### src/rtl/mem_arbiter.sv
// Two-port (fetch / data) arbiter onto a single memory port with data priority,
// bounded data bursts against a waiting fetch, and a per-transaction timeout.
module mem_arbiter #(
  parameter int unsigned MAX_D_BURST = 4,
  parameter int unsigned TIMEOUT     = 255
) (
  input  logic        clk,
  input  logic        rst,
  input  logic        if_req,
  input  logic [31:0] if_addr,
  output logic [31:0] if_rdata,
  output logic        if_ack,
  input  logic        d_req,
  input  logic        d_we,
  input  logic [31:0] d_addr,
  input  logic [31:0] d_wdata,
  input  logic [3:0]  d_be,
  output logic [31:0] d_rdata,
  output logic        d_ack,
  output logic        err,
  output logic        mem_req,
  output logic        mem_we,
  output logic [31:0] mem_addr,
  output logic [31:0] mem_wdata,
  output logic [3:0]  mem_be,
  input  logic [31:0] mem_rdata,
  input  logic        mem_ready
);

  localparam int unsigned DW = $clog2(MAX_D_BURST + 1);
  localparam int unsigned TW = $clog2(TIMEOUT + 1);

  typedef enum logic [1:0] {IDLE, IGNT, DGNT, RESP} state_t;

  state_t        state_q, state_d;
  logic [DW-1:0] d_cnt_q, d_cnt_d;
  logic [TW-1:0] t_cnt_q, t_cnt_d;

  logic        mem_req_d, mem_we_d, if_ack_d, d_ack_d, err_d;
  logic [31:0] mem_addr_d, mem_wdata_d, if_rdata_d, d_rdata_d;
  logic [3:0]  mem_be_d;

  logic go_d, timeout;

  // Data wins unless a fetch is waiting and the data burst allowance is spent.
  assign go_d    = d_req && !(if_req && (d_cnt_q == DW'(MAX_D_BURST)));
  assign timeout = (t_cnt_q == TW'(TIMEOUT - 1));

  always_ff @(posedge clk or negedge rst) begin
    if (!rst) begin
      state_q   <= IDLE;
      d_cnt_q   <= '0;
      t_cnt_q   <= '0;
      mem_req   <= 1'b0;
      mem_we    <= 1'b0;
      mem_addr  <= '0;
      mem_wdata <= '0;
      mem_be    <= '0;
      if_rdata  <= '0;
      if_ack    <= 1'b0;
      d_rdata   <= '0;
      d_ack     <= 1'b0;
      err       <= 1'b0;
    end else begin
      state_q   <= state_d;
      d_cnt_q   <= d_cnt_d;
      t_cnt_q   <= t_cnt_d;
      mem_req   <= mem_req_d;
      mem_we    <= mem_we_d;
      mem_addr  <= mem_addr_d;
      mem_wdata <= mem_wdata_d;
      mem_be    <= mem_be_d;
      if_rdata  <= if_rdata_d;
      if_ack    <= if_ack_d;
      d_rdata   <= d_rdata_d;
      d_ack     <= d_ack_d;
      err       <= err_d;
    end
  end

  always_comb begin
    state_d = state_q;
    unique case (state_q)
      IDLE: begin
        if (go_d)        state_d = DGNT;
        else if (if_req) state_d = IGNT;
      end
      IGNT, DGNT: begin
        if (mem_ready || timeout) state_d = RESP;
      end
      RESP:    state_d = IDLE;
      default: state_d = IDLE;
    endcase
  end

  // Computes next values of every registered output from the current state.
  always_comb begin
    d_cnt_d     = d_cnt_q;
    t_cnt_d     = t_cnt_q;
    mem_req_d   = (state_d == IGNT) || (state_d == DGNT);
    mem_we_d    = mem_we;
    mem_addr_d  = mem_addr;
    mem_wdata_d = mem_wdata;
    mem_be_d    = mem_be;
    if_rdata_d  = if_rdata;
    d_rdata_d   = d_rdata;
    if_ack_d    = 1'b0;
    d_ack_d     = 1'b0;
    err_d       = 1'b0;
    unique case (state_q)
      IDLE: begin
        if (go_d) begin
          mem_we_d    = d_we;
          mem_addr_d  = d_addr;
          mem_wdata_d = d_wdata;
          mem_be_d    = d_be;
          t_cnt_d     = '0;
          if (!if_req)                             d_cnt_d = '0;
          else if (d_cnt_q != DW'(MAX_D_BURST))    d_cnt_d = d_cnt_q + DW'(1);
        end else if (if_req) begin
          mem_we_d   = 1'b0;
          mem_addr_d = if_addr;
          mem_be_d   = 4'hF;
          t_cnt_d    = '0;
          d_cnt_d    = '0;
        end
      end
      IGNT, DGNT: begin
        if (mem_ready || timeout) begin
          // A ready on the timeout edge completes normally with real data.
          err_d = !mem_ready;
          if (state_q == IGNT) begin
            if_ack_d   = 1'b1;
            if_rdata_d = mem_ready ? mem_rdata : '0;
          end else begin
            d_ack_d   = 1'b1;
            d_rdata_d = mem_ready ? mem_rdata : '0;
          end
        end else begin
          t_cnt_d = t_cnt_q + TW'(1);
        end
      end
      default: ;
    endcase
  end

endmodule

### config.mk
export PLATFORM = asap7
export DESIGN_NAME = mem_arbiter
export DESIGN_NICKNAME = d
export VERILOG_FILES = /design/src/rtl/mem_arbiter.sv
export SDC_FILE = /design/constraint.sdc
export NUM_CORES = 1
export LEC_CHECK = 0
export ABC_AREA = 1
export BUFFER_PORTS_ARGS = -buffer_cell BUFx2_ASAP7_75t_R
export CAP_MARGIN = 20
export CORE_MARGIN = 2.5
export CORE_UTILIZATION = 48
export CORNER = TC
export DETAILED_ROUTE_END_ITERATION = 12
export PLACE_DENSITY = 0.79
export RECOVER_POWER = 50
export SYNTH_ARGS = -nofsm -noshare
export SYNTH_HDL_FRONTEND = slang
export SYNTH_SLANG_ARGS = --single-unit
### constraint.sdc
# times in ps, capacitances in fF
create_clock -name clk -period 240 [get_ports clk]
set_input_delay 24 -clock clk [delete_from_list [all_inputs] [get_ports clk]]
set_output_delay 24 -clock clk [all_outputs]
set_load 2 [all_outputs]
==> results.py, run 1 <==
metrics = {
    "setup_path": {
        "r2r_start": "d_cnt_q[0]$_DFFE_PN0P_",
        "crit_top_cell": "NOR2x1",
        "critical_path.max_fanout": 39,
        "crit_path_start_kind": "flop",
        "endpoint_kind": "flop",
        "rr_worst_depth": 7,
        "critPathLaunch": "d_cnt_q[0]$_DFFE_PN0P_",
        "path_cells": "INVx2, NOR2x1, AOI21x1, AND2x2, BUFx24, NOR2x1, AO21x1",
        "regToRegEndpoint": "mem_wdata[29]$_DFFE_PN0P_",
        "slowest_stage": "DFFASRHQNx1",
        "critical-path-top-delay-family": "simple AND/OR/NAND/NOR gates",
        "reg2reg_slack_ps": -14,
        "slowest_delay_ps": 66,
        "worstSetupPathType": "flop to flop",
        "worst-path-buf-inv": 2,
        "arrival_ps": 333,
        "worstPathRequired_ps": 319,
    },
    "routing": {
        "antenna_left": 0,
        "vias_per_cell": 6.14,
        "wl_m2_um": 1090,
        "m4_length_um": 637,
        "drt_pass1_iterations": 4,
        "wl_per_cell_um": 2.19,
        "wl_um": 3720,
        "drt_iter0_drc": 252,
        "drc": 0,
        "m3_length_um": 1790,
        "dr_total_vias": 10403,
    },
    "logic_synthesis": {
        "yosysWarnings": 1,
        "yosysTopAreaCellShare_pct": 51.9,
        "syn_inst": 825,
        "yosys.area.top_type": "DFFASRHQNx1",
        "ys_ff_latch": 150,
        "ys_seq_area_share_pct": 51.9,
        "synth_area_leaders": "DFFASRHQNx1 (52%), INVx1 (8.9%), AO21x1 (7.7%)",
        "synth_cell_types": 25,
        "netlist_area_um2": 110,
        "avgSynthCellArea_um2": 0.133,
    },
    "grt": {
        "grt_pass1_wl_um": 5470,
        "grt_pass1_vias": 9877,
        "grt.overflow.total": 0,
        "grt_max_degree": 43,
        "grtUsageTotal_pct": 10.6,
    },
    "placement": {
        "hpwlAfterDp_um": 2350,
        "io_buffers": 274,
        "place_congestion": 0.540,
        "dp_cells": 1366,
    },
    "clock_network": {
        "clockBufferDepth": 2,
        "htree_levels": 4,
        "cts_tree": "done",
        "root_buffer": "BUFx4",
        "cts_sinks": 150,
        "cts.clk_slew.worst_paths_ps": 18,
        "clk-insertion-delay-late_ps": 85,
        "numCtsBuffers": 17,
    },
    "timing": {
        "slew_viol_final": 0,
        "fin_worst_skew_ps": 5.69,
        "fmax_mhz": 3940,
        "fin_hold_ws_ps": 5.65,
        "fin_crit_sh_pct": 106,
        "setup_violations": 132,
        "tns_ps": -845,
        "tightest_slew_ps": 185,
        "rsz0062_at_grt": "yes",
        "hold_viol": 0,
        "period_minus_slack_ps": 254,
        "slew_headroom_pct": 42.2,
        "fin_ws_ps": -13.9,
    },
    "flow_run": {
        "max_cap_viol_count": 0,
    },
    "finish": {
        "areaGrowthSynthToFinish_pct": 56.5,
        "final_nets": 1710,
        "num-fill-cells": 930,
        "n_antenna_cell": 0,
        "drive_above_1_share_pct": 45.2,
        "fin_cells": 1695,
        "final_util_pct": 76.6,
    },
    "power_and_ir_drop": {
        "p_per_area_nw_per_um2": 24800,
        "ir_drop_v": 0.00959,
        "p_leak_nw": 127,
        "power.total_mw": 4.25,
    },
    "floorplanning": {
        "rows": 55,
        "fp.dieH_um": 20.1,
        "die_area_um2": 404,
        "io_pins": 275,
        "core-area_um2": 224,
        "die_w_um": 20.1,
        "start_util_pct": 49.0,
    },
    "hold_path": {
        "hp-class": "input port to flop",
        "holdPathStages": 6,
        "min_to": "d_rdata[9]$_DFFE_PN0P_",
        "hp-start": "mem_rdata[9]",
    },
    "outcome": {
        "status": "finished, violations left",
        "violations": "negative setup slack",
    },
}
## cells by family (layout without fill, tap and decap cells)
group	after synthesis	in the layout	synth area share, %
AO/OA/AOI/OAI	186	186	17.3
AND/OR/NAND/NOR	218	218	18.0
buffers and inverters	267	878	12.3
XOR/XNOR	3	3	0.439
other	1	150	0.0399
flip-flops	150	150	51.9
## timing repair
action / CTS / global route
gates resized for setup: 8 / 27
hold endpoints to repair: 165 / 0
gates cloned: 2 / 8
setup buffers: 5 / 5
hold buffers: 277 / 0
pin swaps: 4 / 9
endpoints found under the setup margin: 76 / 143
## worst max path at each step
stage	slack, ps	to	cells after the start
floorplan	-15	d_rdata[10]$_DFFE_PN0P_	7
detailed placement	-15	mem_addr[12]$_DFFE_PN0P_	7
global route	-22	d_rdata[30]$_DFFE_PN0P_	8
CTS	-6	mem_addr[1]$_DFFE_PN0P_	8
finish	-14	mem_wdata[29]$_DFFE_PN0P_	7
global placement	-8	mem_addr[8]$_DFFE_PN0P_	7
## through the flow
stage | area (um^2) | setup slack, ps
floorplan | 117 | -14.5
global placement | 142 | -7.80
detailed placement | 142 | -15.0
CTS | 169 | -5.74
global route | 171 | -21.7
finish | 171 | -13.9
## layer usage
metal	GRT usage, %	up-vias	part of all wire [%]
M7	0	-	0
M5	3.53	2	5.2
M2	20.3	5478	29
M1	-	3831	-
M3	21.2	935	48
M4	7.00	157	17
M6	0	0	0.11
## power by group
part           switching, mW  total (mW)  internal (mW)
Combinational           1.09        2.10           1.00
Clock                  0.352       0.718          0.366
Sequential             0.237        1.44           1.20
## synth_stat cells
cell type and count:
BUFx3 9, AND4x1 1, BUFx4f 6, NAND3x1 5, AO21x1 97, INVx1 224
OAI22x1 1, OA21x2 3, NOR2x1 77, XOR2x2 2, AOI22x1 4, NAND2x1 20
OR3x1 66, OAI21x1 71, NAND2x2 1, BUFx6f 2, DFFASRHQNx1 150, AO22x1 1
NOR2x2 3, XNOR2x2 1, AND2x2 41, AOI21x1 9, TIEHIx1 1, BUFx2 26
AND3x1 4
## layout make-up
cell class                 count  area (um^2)  area share, %
clock buffer                  19         3.78           2.20
clock inverter                13         2.20           1.28
inverter                     224         9.87           5.76
multi-input combinational    407         39.6           23.1
sequential                   150         56.9           33.2
tap                          110         3.21           1.87
tie                          150         6.56           3.83
timing repair buffer         622         49.4           28.8
## worst register-to-register path, delay by kind of cell (launching register included)
kind / cells / stage delay (ps)
flip-flops: 1 / 66
AND/OR/NAND/NOR: 3 / 83
AO/OA/AOI/OAI: 2 / 52
buffers and inverters: 2 / 48
## flip-flops by register name, summed over array words and instances (netlist names)
signal / flops
d_rdata: 32
if_rdata: 32
mem_addr: 32
mem_wdata: 32
t_cnt_q: 8
mem_be: 4
d_cnt_q: 3
state_q: 2
d_ack: 1
err: 1
if_ack: 1
mem_req: 1
mem_we: 1
## placed cells by master (no fill, tap or decap), types with 2 or more instances in the layout
cell type	count
OA21x2	3
TIEHIx1	150
AO21x1	97
NOR2x2	4
OR3x1	66
INVx8	3
BUFx6f	20
NAND2x2	7
NAND2x1	14
AOI21x1	9
NOR2x1	76
AOI22x1	4
NAND3x1	5
BUFx4f	2
CKINVDCx6p67	2
DFFASRHQNx1	150
AND3x1	4
XOR2x2	2
INVx6	3
INVx2	5
BUFx12f	8
AND2x2	41
OAI21x1	71
BUFx10	19
INVx1	219
INVx5	3
BUFx3	31
BUFx2	558
No activity file was read; power rests on OpenSTA's default activity.
==> run 2, diff against run 1 <==
BUFFER_PORTS_ARGS = default   (was -buffer_cell BUFx2_ASAP7_75t_R)
DONT_BUFFER_PORTS = 1   (was default)
PLACE_DENSITY = 0.68   (was 0.79)
==> results.py, run 2 (same netlist as run 1, synthesis figures left out) <==
metrics = {
    "routing": {
        "drt_iter0_drc": 289,
        "drt_pass1_iterations": 4,
        "dr_total_vias": 9889,
        "antenna_left": 0,
        "vias_per_cell": 6.36,
        "wl_um": 3580,
        "drc": 0,
        "wl_per_cell_um": 2.30,
    },
    "clock_network": {
        "clk-insertion-delay-late_ps": 83,
        "cts_tree": "done",
        "numCtsBuffers": 17,
        "root_buffer": "BUFx4",
        "cts_sinks": 150,
        "clockBufferDepth": 2,
        "cts.clk_slew.worst_paths_ps": 16,
        "htree_levels": 4,
    },
    "grt": {
        "grt_max_degree": 104,
        "grtUsageTotal_pct": 8.64,
        "grt_pass1_vias": 7965,
        "grt.overflow.total": 0,
        "grt_pass1_wl_um": 4440,
    },
    "placement": {
        "io_buffers": 0,
        "hpwlAfterDp_um": 2120,
        "place_congestion": 0.540,
        "placed_area_um2": 121,
        "dp_slack_ps": -15.3,
    },
    "finish": {
        "regArea_um2": 56.9,
        "drive_above_1_share_pct": 40.5,
        "multi_input_area_um2": 40.0,
        "final_common_cell": "BUFx2",
        "final_cell_mix": "BUFx2 (421), INVx1 (217), DFFASRHQNx1 (150), TIEHIx1 (150), AO21x1 (97)",
        "design_area_um2": 161,
        "final_nets": 1571,
        "num-fill-cells": 949,
        "n_antenna_cell": 0,
        "areaGrowthSynthToFinish_pct": 47.3,
    },
    "hold_path": {
        "holdPathStages": 6,
        "hp-start": "mem_rdata[26]",
        "min_to": "if_rdata[26]$_DFFE_PN0P_",
        "hp-class": "input port to flop",
    },
    "setup_path": {
        "endpoint_kind": "flop",
        "critical_path.max_fanout": 28,
        "rr_worst_depth": 8,
        "regToRegEndpoint": "mem_addr[9]$_DFFE_PN0P_",
        "worstSetupPathType": "flop to flop",
        "arrival_ps": 332,
        "worstPathRequired_ps": 317,
        "crit_path_start_kind": "flop",
        "r2r_start": "d_cnt_q[0]$_DFFE_PN0P_",
        "reg2reg_slack_ps": -15,
    },
    "flow_run": {
        "max_cap_viol_count": 0,
    },
    "floorplanning": {
        "core-area_um2": 224,
        "rows": 55,
        "fp.dieH_um": 20.1,
        "start_util_pct": 49.0,
        "io_pins": 275,
        "die_w_um": 20.1,
        "die_area_um2": 404,
    },
    "outcome": {
        "violations": "max-slew violations, negative setup slack",
        "status": "finished, violations left",
    },
    "timing": {
        "slew_viol_final": 93,
        "setup_violations": 74,
        "tightest_slew_ps": 364,
        "slew_headroom_pct": -13.6,
        "rsz0062_at_grt": "yes",
        "fin_worst_skew_ps": 4.90,
        "fmax_mhz": 3920,
        "fin_crit_sh_pct": 106,
        "period_minus_slack_ps": 255,
        "fin_ws_ps": -15.3,
        "hold_viol": 0,
    },
    "power_and_ir_drop": {
        "p_per_area_nw_per_um2": 24000,
        "ir_drop_v": 0.00853,
        "p_leak_nw": 117,
    },
}
## run 2: cell types whose count changed in the layout (fill, tap and decap cells not counted), moves of 2 or more
cell          delta
BUFx12f          -2
BUFx2          -137
BUFx4f           -2
BUFx6f           +3
BUFx8            +2
CKINVDCx6p67     -2
INVx1            -2
INVx4            +2
INVx8            -2
NOR2x1           -6
NOR2x2           +6
## run 2: area by class of cell
class                      instances  area share (%)
sequential                       150            35.2
multi-input combinational        407            24.8
timing repair buffer             483            24.2
inverter                         224            6.19
tie                              150            4.07
clock buffer                      22            2.60
tap                              110            1.99
clock inverter                    10           0.895
## run 2: timing repair
item,4_1_cts,5_1_grt
endpoints found under the hold margin,299,77
hold buffers,226,195
setup buffers,4,4
pin swaps,5,17
endpoints found under the setup margin,85,141
gates cloned,2,7
## run 2: where the power goes
part,leakage [nW],switching (mW),internal [mW],total [mW]
clock,7.47,0.313,0.382,0.696
combinational,83.7,1.00,0.738,1.74
sequential,25.4,0.234,1.20,1.44
total,117,1.55,2.32,3.87
## run 2: how the worst max path moves through the flow
stage                                 startpoint                      end  slack [ps]
after floorplan           t_cnt_q[1]$_DFFE_PN0P_  d_rdata[10]$_DFFE_PN0P_         -15
after global placement    d_cnt_q[0]$_DFFE_PN0P_       mem_we$_DFFE_PN0P_         -12
after detailed placement  d_cnt_q[0]$_DFFE_PN0P_       mem_we$_DFFE_PN0P_         -15
after CTS                 d_cnt_q[0]$_DFFE_PN0P_   t_cnt_q[4]$_DFFE_PN0P_          -4
after global routing      d_cnt_q[0]$_DFFE_PN0P_  mem_addr[9]$_DFFE_PN0P_         -22
final                     d_cnt_q[0]$_DFFE_PN0P_  mem_addr[9]$_DFFE_PN0P_         -15
## run 2: through the flow
stage	power (mW)	utilization, %	instances	TNS [ps]	hold slack, ps
after floorplan	2.67	-	974	-950	2.84
after global placement	2.90	54.2	1088	-302	8.80
after detailed placement	2.92	54.2	1088	-494	9.33
after CTS	3.72	64.8	1352	-26.3	-41.6
after global routing	4.00	72.1	1556	-1309	0.246
final	3.87	72.1	1556	-304	3.97
## run 2: metal layers
metal | vias to the layer above | routed length (um) | GRT usage, %
M1 | 3553 | - | -
M2 | 5221 | 1030 | 16.8
M3 | 912 | 1750 | 16.5
M4 | 199 | 567 | 5.50
M5 | 2 | 236 | 3.96
M6 | 2 | 0 | 0
M7 | - | 1 | 0
## run 2: worst max-delay path, cell delays in order, from the launching register on
cell and delay [ps]:
DFFASRHQNx1 65, INVx2 14, NOR2x1 13, AOI21x1 21
BUFx6f 26, BUFx24 28, NOR2x1 18, AO21x1 27
AO21x1 25
